<file path="config.mk">
export PLATFORM = ihp-sg13g2
export DESIGN_NAME = mpw_wb_ctrl_flat
export DESIGN_NICKNAME = d
export VERILOG_FILES = /design/src/rtl/mpw_wb_if.sv /design/src/rtl/mpw_wb_ctrl.sv /design/src/flat_wrapper.sv
export SDC_FILE = /design/constraint.sdc
export NUM_CORES = 1
export LEC_CHECK = 0
export BUFFER_PORTS_ARGS = -buffer_cell sg13g2_buf_1
export CORE_ASPECT_RATIO = 0.7
export CORE_MARGIN = 20
export CORE_UTILIZATION = 45
export CTS_CLUSTER_DIAMETER = 150
export DETAILED_ROUTE_END_ITERATION = 6
export PLACE_DENSITY = 0.76
export SLEW_MARGIN = 20
export SYNTH_ARGS = -nofsm -noshare
export SYNTH_HDL_FRONTEND = slang
export SYNTH_SLANG_ARGS = --single-unit
</file>
<file path="constraint.sdc">
create_clock -name wb_clk_i -period 2 [get_ports wb_clk_i]
set_input_delay 0.3 -clock wb_clk_i [delete_from_list [all_inputs] [get_ports wb_clk_i]]
set_output_delay 0.3 -clock wb_clk_i [all_outputs]
set_load 0.01 [all_outputs]
</file>
<file path="src/rtl/mpw_wb_if.sv">
// Wishbone slave bus bundle for the MPW harness front end.
interface mpw_wb_if;
    logic        wbs_stb_i;
    logic        wbs_cyc_i;
    logic        wbs_we_i;
    logic [3:0]  wbs_sel_i;
    logic [31:0] wbs_adr_i;
    logic [31:0] wbs_dat_i;
    logic        wbs_ack_o;
    logic [31:0] wbs_dat_o;

    modport slave (
        input  wbs_stb_i, wbs_cyc_i, wbs_we_i, wbs_sel_i, wbs_adr_i, wbs_dat_i,
        output wbs_ack_o, wbs_dat_o
    );
    modport master (
        output wbs_stb_i, wbs_cyc_i, wbs_we_i, wbs_sel_i, wbs_adr_i, wbs_dat_i,
        input  wbs_ack_o, wbs_dat_o
    );
endinterface

</file>
<file path="src/rtl/mpw_wb_ctrl.sv">
// Wishbone front end for the MPW design mux: select/reset/hold/input override,
// reset synchroniser, output change interrupt. Optional cycle counter: MPW_CYCLE_COUNTER_EN.
module mpw_wb_ctrl #(
    parameter int          N_IO       = 12,
    parameter int          SEL_W      = 6,
    parameter int          SYNC_DEPTH = 5,
    parameter logic [31:0] BASE_ADDR  = 32'h3000_0000
) (
    input  logic             wb_clk_i,
    input  logic             wb_rst_i,
    mpw_wb_if.slave          wb,
    input  logic [N_IO-1:0]  pad_in,
    input  logic [SEL_W-1:0] pad_sel,
    input  logic             pad_hold,
    input  logic             pad_reset,
    input  logic [N_IO-1:0]  des_out,
    output logic [N_IO-1:0]  des_in,
    output logic [SEL_W-1:0] des_sel,
    output logic             des_hold,
    output logic             des_reset,
    output logic             irq
);
    localparam logic [5:0] A_CTRL = 6'h00, A_SEL = 6'h01, A_DIN = 6'h02, A_DOUT = 6'h03,
                           A_STAT = 6'h04, A_MASK = 6'h05, A_CYC = 6'h06;

    logic [3:0]            ctrl_q;
    logic [SEL_W-1:0]      sel_q;
    logic [N_IO-1:0]       din_q, mask_q, dout_q, dout_p;
    logic                  pend_q;
    logic [SYNC_DEPTH-1:0] rst_sync;
    logic [31:0]           wm, rdata, cyc_val;
    logic [5:0]            word;
    logic                  req, wr, pend_set, pend_clr;
    logic                  ovr_en, irq_en;

    assign ovr_en = ctrl_q[0];
    assign irq_en = ctrl_q[3];
    assign word   = wb.wbs_adr_i[7:2];
    assign req    = wb.wbs_stb_i & wb.wbs_cyc_i & ~wb.wbs_ack_o &
                    (wb.wbs_adr_i[31:8] == BASE_ADDR[31:8]);
    assign wr     = req & wb.wbs_we_i;
    assign wm     = {{8{wb.wbs_sel_i[3]}}, {8{wb.wbs_sel_i[2]}},
                     {8{wb.wbs_sel_i[1]}}, {8{wb.wbs_sel_i[0]}}};

    logic unused_ok;
    assign unused_ok = ^{wb.wbs_adr_i[1:0], wb.wbs_dat_i, wm};

    // Source mux: firmware override or pads, switched together
    assign des_in   = ovr_en ? din_q     : pad_in;
    assign des_hold = ovr_en ? ctrl_q[2] : pad_hold;
    logic [SEL_W-1:0] src_sel;
    logic             src_reset;
    assign src_sel   = ovr_en ? sel_q     : pad_sel;
    assign src_reset = ovr_en ? ctrl_q[1] : pad_reset;

    always_ff @(posedge wb_clk_i or posedge wb_rst_i) begin
        if (wb_rst_i) begin
            des_sel  <= '0;
            rst_sync <= '1;
        end else begin
            des_sel  <= src_sel;
            rst_sync <= {rst_sync[SYNC_DEPTH-2:0], src_reset};
        end
    end
    assign des_reset = rst_sync[SYNC_DEPTH-1];

    // Change detect is suppressed while the design is held in reset
    assign pend_set = (|((dout_q ^ dout_p) & mask_q)) & ~des_reset;
    assign pend_clr = wr && word == A_STAT && wb.wbs_sel_i[0] && wb.wbs_dat_i[0];
    assign irq      = pend_q & irq_en;

    always_ff @(posedge wb_clk_i or posedge wb_rst_i) begin
        if (wb_rst_i) begin
            ctrl_q <= '0;
            sel_q  <= '0;
            din_q  <= '0;
            mask_q <= '0;
            dout_q <= '0;
            dout_p <= '0;
            pend_q <= 1'b0;
        end else begin
            dout_q <= des_out;
            dout_p <= dout_q;
            pend_q <= pend_set | (pend_q & ~pend_clr);
            if (wr && word == A_CTRL)
                ctrl_q <= (ctrl_q & ~wm[3:0]) | (wb.wbs_dat_i[3:0] & wm[3:0]);
            if (wr && word == A_SEL)
                sel_q <= (sel_q & ~wm[SEL_W-1:0]) | (wb.wbs_dat_i[SEL_W-1:0] & wm[SEL_W-1:0]);
            if (wr && word == A_DIN)
                din_q <= (din_q & ~wm[N_IO-1:0]) | (wb.wbs_dat_i[N_IO-1:0] & wm[N_IO-1:0]);
            if (wr && word == A_MASK)
                mask_q <= (mask_q & ~wm[N_IO-1:0]) | (wb.wbs_dat_i[N_IO-1:0] & wm[N_IO-1:0]);
        end
    end

`ifdef MPW_CYCLE_COUNTER_EN
    logic [31:0] cyc_q;
    always_ff @(posedge wb_clk_i or posedge wb_rst_i) begin
        if (wb_rst_i)       cyc_q <= '0;
        else if (des_reset) cyc_q <= '0;
        else                cyc_q <= cyc_q + 32'd1;
    end
    assign cyc_val = cyc_q;
`else
    assign cyc_val = 32'd0;
`endif

    always_comb begin
        rdata = 32'd0;
        case (word)
            A_CTRL: rdata = {28'd0, ctrl_q};
            A_SEL:  rdata = 32'(sel_q);
            A_DIN:  rdata = 32'(din_q);
            A_DOUT: rdata = 32'(dout_q);
            A_STAT: rdata = {30'd0, des_reset, pend_q};
            A_MASK: rdata = 32'(mask_q);
            A_CYC:  rdata = cyc_val;
            default: rdata = 32'd0;
        endcase
    end

    always_ff @(posedge wb_clk_i or posedge wb_rst_i) begin
        if (wb_rst_i) begin
            wb.wbs_ack_o <= 1'b0;
            wb.wbs_dat_o <= '0;
        end else begin
            wb.wbs_ack_o <= req;
            wb.wbs_dat_o <= (req && !wb.wbs_we_i) ? rdata : 32'd0;
        end
    end
endmodule

</file>
<file path="src/flat_wrapper.sv">
// flat-port wrapper written by rule: the top's interface ports become plain ports
module mpw_wb_ctrl_flat 
#(
    parameter int          N_IO       = 12,
    parameter int          SEL_W      = 6,
    parameter int          SYNC_DEPTH = 5,
    parameter logic [31:0] BASE_ADDR  = 32'h3000_0000
)
  (wb_clk_i, wb_rst_i, pad_in, pad_sel, pad_hold, pad_reset, des_out, des_in, des_sel, des_hold, des_reset, irq, wb_wbs_stb_i, wb_wbs_cyc_i, wb_wbs_we_i, wb_wbs_sel_i, wb_wbs_adr_i, wb_wbs_dat_i, wb_wbs_ack_o, wb_wbs_dat_o);
  mpw_wb_if wb_i ();
  input  logic wb_clk_i;
  input  logic wb_rst_i;
  input  logic [N_IO-1:0] pad_in;
  input  logic [SEL_W-1:0] pad_sel;
  input  logic pad_hold;
  input  logic pad_reset;
  input  logic [N_IO-1:0] des_out;
  output logic [N_IO-1:0] des_in;
  output logic [SEL_W-1:0] des_sel;
  output logic des_hold;
  output logic des_reset;
  output logic irq;
  input wire logic [$bits(wb_i.wbs_stb_i)-1:0] wb_wbs_stb_i;
  input wire logic [$bits(wb_i.wbs_cyc_i)-1:0] wb_wbs_cyc_i;
  input wire logic [$bits(wb_i.wbs_we_i)-1:0] wb_wbs_we_i;
  input wire logic [$bits(wb_i.wbs_sel_i)-1:0] wb_wbs_sel_i;
  input wire logic [$bits(wb_i.wbs_adr_i)-1:0] wb_wbs_adr_i;
  input wire logic [$bits(wb_i.wbs_dat_i)-1:0] wb_wbs_dat_i;
  output wire logic [$bits(wb_i.wbs_ack_o)-1:0] wb_wbs_ack_o;
  output wire logic [$bits(wb_i.wbs_dat_o)-1:0] wb_wbs_dat_o;
  assign wb_i.wbs_stb_i = wb_wbs_stb_i;
  assign wb_i.wbs_cyc_i = wb_wbs_cyc_i;
  assign wb_i.wbs_we_i = wb_wbs_we_i;
  assign wb_i.wbs_sel_i = wb_wbs_sel_i;
  assign wb_i.wbs_adr_i = wb_wbs_adr_i;
  assign wb_i.wbs_dat_i = wb_wbs_dat_i;
  assign wb_wbs_ack_o = wb_i.wbs_ack_o;
  assign wb_wbs_dat_o = wb_i.wbs_dat_o;
  mpw_wb_ctrl #(.N_IO(N_IO), .SEL_W(SEL_W), .SYNC_DEPTH(SYNC_DEPTH), .BASE_ADDR(BASE_ADDR)) u_core (.wb_clk_i(wb_clk_i), .wb_rst_i(wb_rst_i), .wb(wb_i), .pad_in(pad_in), .pad_sel(pad_sel), .pad_hold(pad_hold), .pad_reset(pad_reset), .des_out(des_out), .des_in(des_in), .des_sel(des_sel), .des_hold(des_hold), .des_reset(des_reset), .irq(irq));
endmodule
</file>
==> results.json, run 1 <==
{
  "synth_commonest_cells": "83 x dfrbpq_1, 62 x mux2_1, 29 x buf_1, 19 x a22oi_1, 18 x nand2_1",
  "slew_headroom_pct": 88.2,
  "first_pass_iters": 4,
  "synth_xor_area_share_pct": 2.66,
  "wl_um": 14500,
  "final_layout_size_suffix_gt1_share_pct": 4.92,
  "stdcell_count": 447,
  "synth_compound_area_share_pct": 5.49,
  "routedWlPerCell_um": 32.4,
  "fmax_mhz": 666,
  "h-tree-depth": 4,
  "finalHoldViolations": 0,
  "seqPwrFrac_pct": 54.3,
  "yosysTopAreaCell": "dfrbpq_1",
  "clock-sinks": 83,
  "drtAntennaViolNets": 0,
  "ctsHoldBuffers": 0,
  "core_area_um2": 14200,
  "cts_buffers": 17,
  "synth_area_leaders": "dfrbpq_1 62%, mux2_1 17%, buf_1 3.2%",
  "violations": "fanout limit",
  "ios": 159,
  "die-area_um2": 26000,
  "clockPowerShare_pct": 42.3,
  "postCtsSetupRepairBufs": 0,
  "synth_comb_area_leader": "multiplexers",
  "initial_core_util_pct": 46.4,
  "synth_cell_types": 23,
  "drtIter0Drc": 152,
  "grt_max_degree": 17,
  "io_buffers": 114,
  "place_inst": 417,
  "p_int_mw": 3.53,
  "synth_flop_cell": "dfrbpq_1",
  "track_usage_pct": 7.51,
  "dr_wl_metal3_um": 7100,
  "tightest_slew_ns": 0.296,
  "n_tap_cell": 0,
  "synth_mux_area_share_pct": 17.1,
  "via_count": 2533,
  "grt_overflow_total": 0,
  "clkSlewWorstSetupHoldPaths_ns": 0.03,
  "grt_pass1_vias": 2773,
  "cts_tree": "done",
  "leakage_nw": 423,
  "drv_slew": 0,
  "metal2_length_um": 7300,
  "p_switching_mw": 0.642,
  "fin_crit_sh_pct": 75.0,
  "period_minus_slack_ns": 1.50,
  "yosys.area_share.simple_pct": 8.19,
  "ys_seq_area_share_pct": 62.0,
  "dr_wl_metal4_um": 70,
  "grt_pass1_wl_um": 21100,
  "comb_power_share_pct": 3.4,
  "pwr_density_cell_nw_per_um2": 502,
  "end_kind": "flop",
  "max_cap_violations": 0,
  "dp_hpwl_um": 11500,
  "rsz0062_at_grt": "no",
  "path_class": "flop to flop",
  "outcome": "complete, but fails checks",
  "fin_setup_tns_ns": 0,
  "ir_drop_uv": 4970,
  "cts_resized": 0,
  "synth_cells": 287,
  "diodes": 0,
  "setup_viol": 0,
  "clock_latency_ns": 0.30,
  "crit_required_ns": 2.18,
  "clockBufferDepth": 2,
  "swShare_pct": 15.4,
  "drc": 0,
  "critPathLaunchType": "flop",
  "drt-vias-per-instance": 5.67,
  "dieWidth_um": 184,
  "synth_area_um2": 6560,
  "place_congestion": 0.566,
  "antenna_found_initial": 0,
  "die_y_um": 141,
  "synth-seq-cells": 83,
  "fin_hold_ws_ns": 0.0804,
  "synthMostInstantiatedCell": "dfrbpq_1",
  "yosys_warnings": 1,
  "synth_top_area_share_pct": 62.0,
  "n_fill_cell": 704,
  "synth_area_per_cell_um2": 22.9,
  "rows": 26,
  "hold_class": "input pin to flop",
  "fin_skew_ns": 0.0134,
  "crit_arrival_ns": 1.68,
  "drv_fanout": 1,
  "cts_root_buf": "buf_8",
  "setup_slack_ns": 0.499,
  "postLayoutCoreUtil_pct": 58.7,
  "dp_slack_ns": 0.263,
  "nNetsFinal": 541,
  "area_delta_synth_final_pct": 26.6,
  "path_max_fanout": 8
}
[area by class of cell]
class / instances / area (um2) / share of cell area [%]
Sequential cell: 83 / 4070 / 49.0
Clock inverter: 13 / 70.8 / 0.852
Multi-Input combinational cell: 164 / 2200 / 26.5
Inverter: 7 / 38.1 / 0.459
Clock buffer: 17 / 749 / 9.02
Tie cell: 20 / 145 / 1.75
Timing Repair Buffer: 143 / 1040 / 12.5
[state kept, by name, summed over array words and instances, names as in the netlist, 4 cells and up]
signal	flops
u_core.din_q	12
u_core.dout_p	12
u_core.dout_q	12
u_core.mask_q	12
u_core.wb.wbs_dat_o	12
u_core.des_sel	6
u_core.sel_q	6
u_core.rst_sync	5
u_core.ctrl_q	4
[worst max-delay path, stage by stage, from the launching register on]
cell and delay, ns:
dfrbpq_1 0.18, nor2_1 0.07, nand4_1 0.24, nor4_2 0.32, nand4_1 0.16, buf_1 0.23, mux2_1 0.18
[path summary, 6_finish.rpt]
kind                                               start                      endpoint  slack (ns)  depth (start not counted)
min in group asynchronous                       wb_rst_i    u_core.dout_q[6]$_DFF_PP0_        0.28                          2
hold / removal                                des_out[4]    u_core.dout_q[4]$_DFF_PP0_        0.08                          1
setup reg to reg           u_core.wb.wbs_ack_o$_DFF_PP0_  u_core.mask_q[6]$_DFFE_PP0P_        0.50                          6
hold reg to reg             u_core.rst_sync[3]$_DFF_PP1_  u_core.rst_sync[4]$_DFF_PP1_        0.19                          0
setup / recovery           u_core.wb.wbs_ack_o$_DFF_PP0_  u_core.mask_q[6]$_DFFE_PP0P_        0.50                          6
max in group asynchronous                       wb_rst_i   u_core.dout_q[11]$_DFF_PP0_        1.18                          4
[cell usage in the layout, fill, tap and decap left out, drive strengths merged, types with 4 or more instances in the layout]
master	count
a21oi	13
a22oi	19
and2	5
buf	160
dfrbpq	83
inv	20
mux2	62
nand2	18
nand4	8
nor2	4
nor2b	4
nor4	8
o21ai	4
tielo	20
xor2	12
[per-stage QoR]
step	total power, mW	instance area (um2)
6_report	4.17	8310
5_1_grt	4.28	8310
4_1_cts	4.19	8310
3_5_place_dp	2.42	7490
3_3_place_gp	2.42	7490
2_1_floorplan	2.36	6700
[kinds of logic (layout without fill, tap and decap cells)]
group | after synthesis | after routing
AOI/OAI and AO/OA | 36 | 36
DFF | 83 | 83
and+or+nand+nor | 54 | 54
xor gates and xnor gates | 12 | 12
muxes | 62 | 62
buffers and inverters | 39 | 180
other | 1 | 20
[power by group through the flow]
stage / Combinational, mW / Sequential [mW] / Clock [mW]
6_report: 0.143 / 2.26 / 1.76
5_1_grt: 0.157 / 2.27 / 1.85
4_1_cts: 0.142 / 2.26 / 1.79
3_5_place_dp: 0.141 / 2.28 / 0
3_3_place_gp: 0.137 / 2.28 / 0
2_1_floorplan: 0.0741 / 2.29 / 0
[routing by layer]
layer   vias to the layer above  global-route usage [%]  share of wire [%]
Metal5                        -                       0                  0
Metal4                        0                       0               0.48
Metal3                       15                    13.2                 49
Metal2                     1160                    17.3                 50
Metal1                     1358                       -                  -
No activity file was read; power rests on OpenSTA's default activity.
==> inputs of run 2 (changes only) <==
--- a/config.mk
+++ b/config.mk
@@ -5,10 +5,11 @@
 export SDC_FILE = /design/constraint.sdc
 export NUM_CORES = 1
 export LEC_CHECK = 0
+export ABC_AREA = 1
 export BUFFER_PORTS_ARGS = -buffer_cell sg13g2_buf_1
 export CORE_ASPECT_RATIO = 0.7
 export CORE_MARGIN = 20
-export CORE_UTILIZATION = 45
+export CORE_UTILIZATION = 46
 export CTS_CLUSTER_DIAMETER = 150
 export DETAILED_ROUTE_END_ITERATION = 6
 export PLACE_DENSITY = 0.76
==> constraint.sdc (replaced) <==
create_clock -name wb_clk_i -period 1.3 [get_ports wb_clk_i]
set_input_delay 0.195 -clock wb_clk_i [delete_from_list [all_inputs] [get_ports wb_clk_i]]
set_output_delay 0.195 -clock wb_clk_i [all_outputs]
set_load 0.01 [all_outputs]
==> run 2 against run 1 <==
Net effect: the run still ends with fanout limit unresolved; critical path depth is 3 lower; utilization is 3.0 points higher; sequential cell count stayed put; synthesized area is 13% higher; clock skew is 0.0022 ns lower; critical path type is now flop to output port; largest power group unchanged; highest routed layer unchanged; clock power is 53% higher; global-route usage is 0.56 points higher; worst setup slack worse by 0.41 ns; sequential share of layout area is 6.2 points lower; worst hold slack worse by 0.021 ns; via count is 43% higher.
==> results.json, run 2 <==
{
  "synth_area_per_cell_um2": 16.3,
  "ys_seq_area_share_pct": 55.1,
  "rows": 27,
  "multiInputGateArea_um2": 2850,
  "h-tree-depth": 4,
  "clockPowerShare_pct": 41.7,
  "outcome": "complete, but fails checks",
  "setup_viol": 0,
  "endpoint": "des_in[6]",
  "crit_arrival_ns": 1.01,
  "synth-seq-cells": 83,
  "via_count": 3610,
  "final_cell_mix": "153 x buf_1, 108 x nand2_1, 83 x dfrbpq_1",
  "synth_top_area_share_pct": 55.1,
  "timing.reg2reg.setup_slack_ns": 0.12,
  "die_y_um": 146,
  "fin_setup_tns_ns": 0,
  "grt_max_degree": 17,
  "area_delta_synth_final_pct": 28.9,
  "ir_drop_uv": 9830,
  "cts_root_buf": "buf_8",
  "place_inst": 602,
  "clock-sinks": 83,
  "seqPwrFrac_pct": 54.0,
  "yosys.area_share.simple_pct": 28.2,
  "drv_fanout": 1,
  "fin_hold_ws_ns": 0.0598,
  "drv_slew": 0,
  "violations": "fanout limit",
  "setup.worst_path.start": "u_core.ctrl_q[0]$_DFFE_PP0P_",
  "drt-vias-per-instance": 5.61,
  "synth_cells": 452,
  "fin_crit_sh_pct": 93.1,
  "place_congestion": 0.552,
  "leakage_nw": 426,
  "initial_core_util_pct": 47.8,
  "n_tap_cell": 0,
  "drc": 0,
  "crit_required_ns": 1.11,
  "grt_pass1_vias": 3756,
  "yosysTopAreaCell": "dfrbpq_1",
  "fin_skew_ns": 0.0111,
  "p_int_mw": 5.46,
  "rsz0062_at_grt": "no",
  "pwr_density_cell_nw_per_um2": 679,
  "hold_class": "input pin to flop",
  "final_area_um2": 9520,
  "diodes": 0,
  "rr_startpoint": "u_core.wb.wbs_ack_o$_DFF_PP0_",
  "synth_compound_area_share_pct": 5.77,
  "clockBufferDepth": 2,
  "synthMostInstantiatedCell": "nand2_1",
  "synth_commonest_cells": "108 x nand2_1, 83 x dfrbpq_1, 39 x nor2_1, 31 x nand4_1, 28 x buf_1",
  "clkSlewWorstSetupHoldPaths_ns": 0.03,
  "r2r_end": "u_core.wb.wbs_dat_o[4]$_DFF_PP0_",
  "dp_hpwl_um": 13500,
  "stdcell_count": 644,
  "critPathLaunchType": "flop",
  "grt_pass1_wl_um": 25400,
  "path_max_fanout": 7,
  "synth_flop_cell": "dfrbpq_1",
  "nNetsFinal": 738,
  "antenna_found_initial": 0,
  "fmax_mhz": 827,
  "drtIter0Drc": 208,
  "end_kind": "output port",
  "slew_headroom_pct": 91.3,
  "min_from": "pad_reset",
  "io_buffers": 114,
  "drtAntennaViolNets": 0,
  "max_cap_violations": 0,
  "track_usage_pct": 8.07,
  "synth_area_leaders": "dfrbpq_1 55%, nand2_1 11%, mux2_1 4.7%",
  "path_class": "flop to output port",
  "core_area_um2": 15400,
  "postCtsSetupRepairBufs": 0,
  "ios": 159,
  "finalHoldViolations": 0,
  "tightest_slew_ns": 0.218,
  "n_fill_cell": 802,
  "cts_buffers": 17,
  "regArea_um2": 4070,
  "synth_mux_area_share_pct": 4.67,
  "clock_latency_ns": 0.30,
  "cts_tree": "done",
  "period_minus_slack_ns": 1.21,
  "setup_slack_ns": 0.0901,
  "placed_area_um2": 8490,
  "postLayoutCoreUtil_pct": 61.7,
  "wl_um": 16700,
  "synth_comb_area_leader": "simple AND/OR/NAND/NOR gates",
  "swShare_pct": 15.5,
  "p_switching_mw": 1.00,
  "synth_cell_types": 26,
  "dieWidth_um": 191,
  "die-area_um2": 27900,
  "reg2reg_depth": 8,
  "routedWlPerCell_um": 25.9,
  "grt_overflow_total": 0,
  "yosys_warnings": 1,
  "synth_area_um2": 7380,
  "final_common_cell": "buf_1",
  "final_layout_size_suffix_gt1_share_pct": 9.94,
  "power_mw": 6.46,
  "synth_xor_area_share_pct": 0,
  "dp_slack_ns": 0.0203,
  "comb_power_share_pct": 4.3,
  "first_pass_iters": 4
}
-- run 2: logic make-up (layout without fill, tap and decap cells) --
family,Yosys count,in the layout
buffers and inverters,63,236
DFF,83,83
muxes,19,19
other,1,20
and+or+nand+nor,243,243
AOI/OAI and AO/OA,43,43
-- run 2: final cells by class --
class	count	share of cell area (%)
Clock buffer	17	7.87
Clock inverter	13	0.744
Inverter	28	1.72
Multi-Input combinational cell	305	30.0
Sequential cell	83	42.7
Tie cell	20	1.53
Timing Repair Buffer	178	15.4
-- run 2: per-layer routing --
| layer | part of all wire [%] | up-vias | track usage [%] | wire (um) |
|---|---|---|---|---|
| Metal4 | 3.4 | 0 | 0.0640 | 567 |
| Metal2 | 53 | 1600 | 20.7 | 8880 |
| Metal3 | 43 | 107 | 12.5 | 7230 |
| Metal5 | 0 | - | 0 | 0 |
| Metal1 | - | 1903 | - | - |
-- run 2: worst min path at each step --
| stage | to | slack, ns | cells past startpoint |
|---|---|---|---|
| after floorplan | u_core.rst_sync[1]$_DFF_PP1_ | 0.18 | 0 |
| after global placement | u_core.rst_sync[4]$_DFF_PP1_ | 0.19 | 0 |
| after detailed placement | u_core.rst_sync[4]$_DFF_PP1_ | 0.19 | 0 |
| final | u_core.rst_sync[0]$_DFF_PP1_ | 0.06 | 2 |
| after CTS | u_core.rst_sync[0]$_DFF_PP1_ | 0.05 | 2 |
| after global routing | u_core.rst_sync[0]$_DFF_PP1_ | 0.06 | 2 |
-- run 2: what timing repair did --
action / CTS / global route
endpoints found under the hold margin: 12 / 0
endpoints found under the setup margin: 1 / 3
resized for setup: 1 / 1
hold buffers: 12 / 0
-- run 2: power by group through the flow --
stage	clock, mW	combinational, mW	sequential (mW)
after floorplan	0	0.128	3.51
after global placement	0	0.242	3.51
after detailed placement	0	0.253	3.51
after CTS	2.73	0.277	3.48
after global routing	2.84	0.310	3.49
final	2.69	0.279	3.49
-- run 2: critical path: stages (launching register included) --
cell	delay [ns]
dfrbpq_1	0.25
buf_2	0.18
mux2_1	0.19
buf_1	0.10
==> inputs of run 3 (changes only) <==
--- a/config.mk
+++ b/config.mk
@@ -8,10 +8,11 @@
 export ABC_AREA = 1
 export BUFFER_PORTS_ARGS = -buffer_cell sg13g2_buf_1
 export CORE_ASPECT_RATIO = 0.7
-export CORE_MARGIN = 20
+export CORE_MARGIN = 22
 export CORE_UTILIZATION = 46
 export CTS_CLUSTER_DIAMETER = 150
 export DETAILED_ROUTE_END_ITERATION = 6
+export HOLD_SLACK_MARGIN = 0.05
 export PLACE_DENSITY = 0.76
 export SLEW_MARGIN = 20
 export SYNTH_ARGS = -nofsm -noshare
==> run 3 against run 2 <==
Net effect: the run still ends with fanout limit unresolved; worst hold slack got worse by 0.0061 ns; global-route usage shrank 0.20 points; combinational power about the same; die area is 4.9% higher; routed wire length is 1.4% higher; sequential share of layout area fell by 0.073 points; worst setup slack got worse by 0.0075 ns; clock power is essentially flat; maximum frequency down 0.62%; critical path depth is the same; register-to-register slack about the same; sequential power is essentially flat.
==> results.json, run 3 (synthesis gave the netlist of run 2 again) <==
{
  "n_fill_cell": 828,
  "diodes": 0,
  "reg2reg_depth": 9,
  "violations": "fanout limit",
  "whs_path_depth": 2,
  "period_minus_slack_ns": 1.22,
  "cts_root_buf": "buf_8",
  "hold_class": "input pin to flop",
  "tightest_slew_ns": 0.224,
  "dieWidth_um": 195,
  "path_class": "flop to output port",
  "die_y_um": 150,
  "track_usage_pct": 7.87,
  "core_area_um2": 15400,
  "crit_arrival_ns": 1.02,
  "first_pass_iters": 4,
  "path_buf_inv": 2,
  "ios": 159,
  "cts_buffers": 17,
  "grt_overflow_total": 0,
  "min_from": "pad_reset",
  "drtIter0Drc": 202,
  "fin_crit_sh_pct": 93.6,
  "min_to": "u_core.rst_sync[0]$_DFF_PP1_",
  "initial_core_util_pct": 47.8,
  "n_tap_cell": 0,
  "cts_tree": "done",
  "critPathLaunchType": "flop",
  "rows": 27,
  "io_buffers": 114,
  "dr_wl_metal3_um": 7520,
  "clock-sinks": 83,
  "drv_slew": 0,
  "via_count": 3638,
  "antenna_found_initial": 0,
  "crit_family": "buffers and inverters",
  "drt-vias-per-instance": 5.62,
  "path_max_fanout": 7,
  "crit_required_ns": 1.11,
  "power_mw": 6.48,
  "fmax_mhz": 821,
  "die-area_um2": 29300,
  "final_common_cell": "buf_1",
  "drc": 0,
  "crit_path_top_delay_cell": "dfrbpq_1",
  "ir_drop_uv": 16800,
  "clockBufferDepth": 2,
  "slew_headroom_pct": 91.1,
  "finalHoldViolations": 0,
  "leakage_nw": 423,
  "setup_viol": 0,
  "fin_hold_ws_ns": 0.0537,
  "clkSlewWorstSetupHoldPaths_ns": 0.03,
  "outcome": "complete, but fails checks",
  "r2r_end": "u_core.din_q[1]$_DFFE_PP0P_",
  "place_congestion": 0.591,
  "timing.reg2reg.setup_slack_ns": 0.11,
  "drtAntennaViolNets": 0,
  "rr_startpoint": "u_core.wb.wbs_ack_o$_DFF_PP0_",
  "final_cell_mix": "155 x buf_1, 107 x nand2_1, 83 x dfrbpq_1",
  "wl_um": 16900,
  "drv_fanout": 1,
  "rsz0062_at_grt": "yes",
  "clock_latency_ns": 0.30,
  "nNetsFinal": 741,
  "slowest_delay_ns": 0.25,
  "dr_wl_metal4_um": 422,
  "fin_skew_ns": 0.00318,
  "top_layer": "Metal4",
  "max_cap_violations": 0,
  "metal2_length_um": 8970,
  "final_layout_size_suffix_gt1_share_pct": 10.2,
  "area_delta_synth_final_pct": 29.1,
  "end_kind": "output port",
  "pwr_density_cell_nw_per_um2": 680,
  "dp_hpwl_um": 13500,
  "grt_pass1_wl_um": 25800,
  "grt_pass1_vias": 3790,
  "grt_max_degree": 17,
  "h-tree-depth": 4,
  "routedWlPerCell_um": 26.1,
  "postCtsSetupRepairBufs": 0,
  "crit_path_cell_trace": "buf_2, mux2_1, buf_1"
}
-- run 3: cell types whose count changed in the layout (fill, tap and decap cells not counted) --
cell and delta:
nand2_2 +1, nand2_1 -1, buf_4 -2, buf_1 +2, buf_2 +3
-- run 3: where the power goes --
group,internal [mW],switching (mW)
clock network,1.87,0.851
logic,0.119,0.161
registers,3.47,0.0175
-- run 3: metal layers --
| metal | vias up | global-route usage (%) |
|---|---|---|
| Metal1 | 1916 | - |
| Metal2 | 1632 | 19.9 |
| Metal3 | 90 | 12.5 |
| Metal4 | 0 | 0.142 |
| Metal5 | - | 0 |
-- run 3: through the flow --
| step | cells | utilization [%] | instance area [um2] | setup WS (ns) | TNS [ns] |
|---|---|---|---|---|---|
| finish | 647 | 61.8 | 9530 | 0.0826 | 0 |
| global route | 647 | 61.8 | 9530 | -0.00407 | -0.00407 |
| CTS | 647 | 61.7 | 9520 | 0.0352 | 0 |
| detailed placement | 605 | 55.1 | 8510 | 0.0215 | 0 |
| global placement | 605 | 55.1 | 8510 | 0.0617 | 0 |
| floorplan | 471 | - | 7520 | 0.174 | 0 |
-- run 3: cell type report --
type	instances	area (um2)	area share, %
clock buffer	17	749	7.86
clock inverter	13	70.8	0.742
inverter	28	163	1.71
multi-input combinational	305	2860	30.0
sequential	83	4070	42.7
tie	20	145	1.52
timing repair buffer	181	1480	15.6
-- run 3: timing repair --
item,in CTS,in global routing
endpoints found under the hold margin,12,0
endpoints found under the setup margin,0,7
hold buffers,12,0
gates resized for setup,0,2
-- run 3: worst max path at each step --
stage                                 start                           end  slack, ns  cells past startpoint
4_1_cts        u_core.ctrl_q[0]$_DFFE_PP0P_                     des_in[0]       0.04                      3
6_report       u_core.ctrl_q[0]$_DFFE_PP0P_                     des_in[4]       0.08                      3
2_1_floorplan                      wb_rst_i  u_core.ctrl_q[0]$_DFFE_PP0P_       0.17                      1
3_5_place_dp                wb_wbs_adr_i[2]  u_core.mask_q[6]$_DFFE_PP0P_       0.02                      9
5_1_grt        u_core.ctrl_q[0]$_DFFE_PP0P_                     des_in[4]     -0.004                      3
3_3_place_gp                wb_wbs_adr_i[2]  u_core.mask_q[6]$_DFFE_PP0P_       0.06                      9
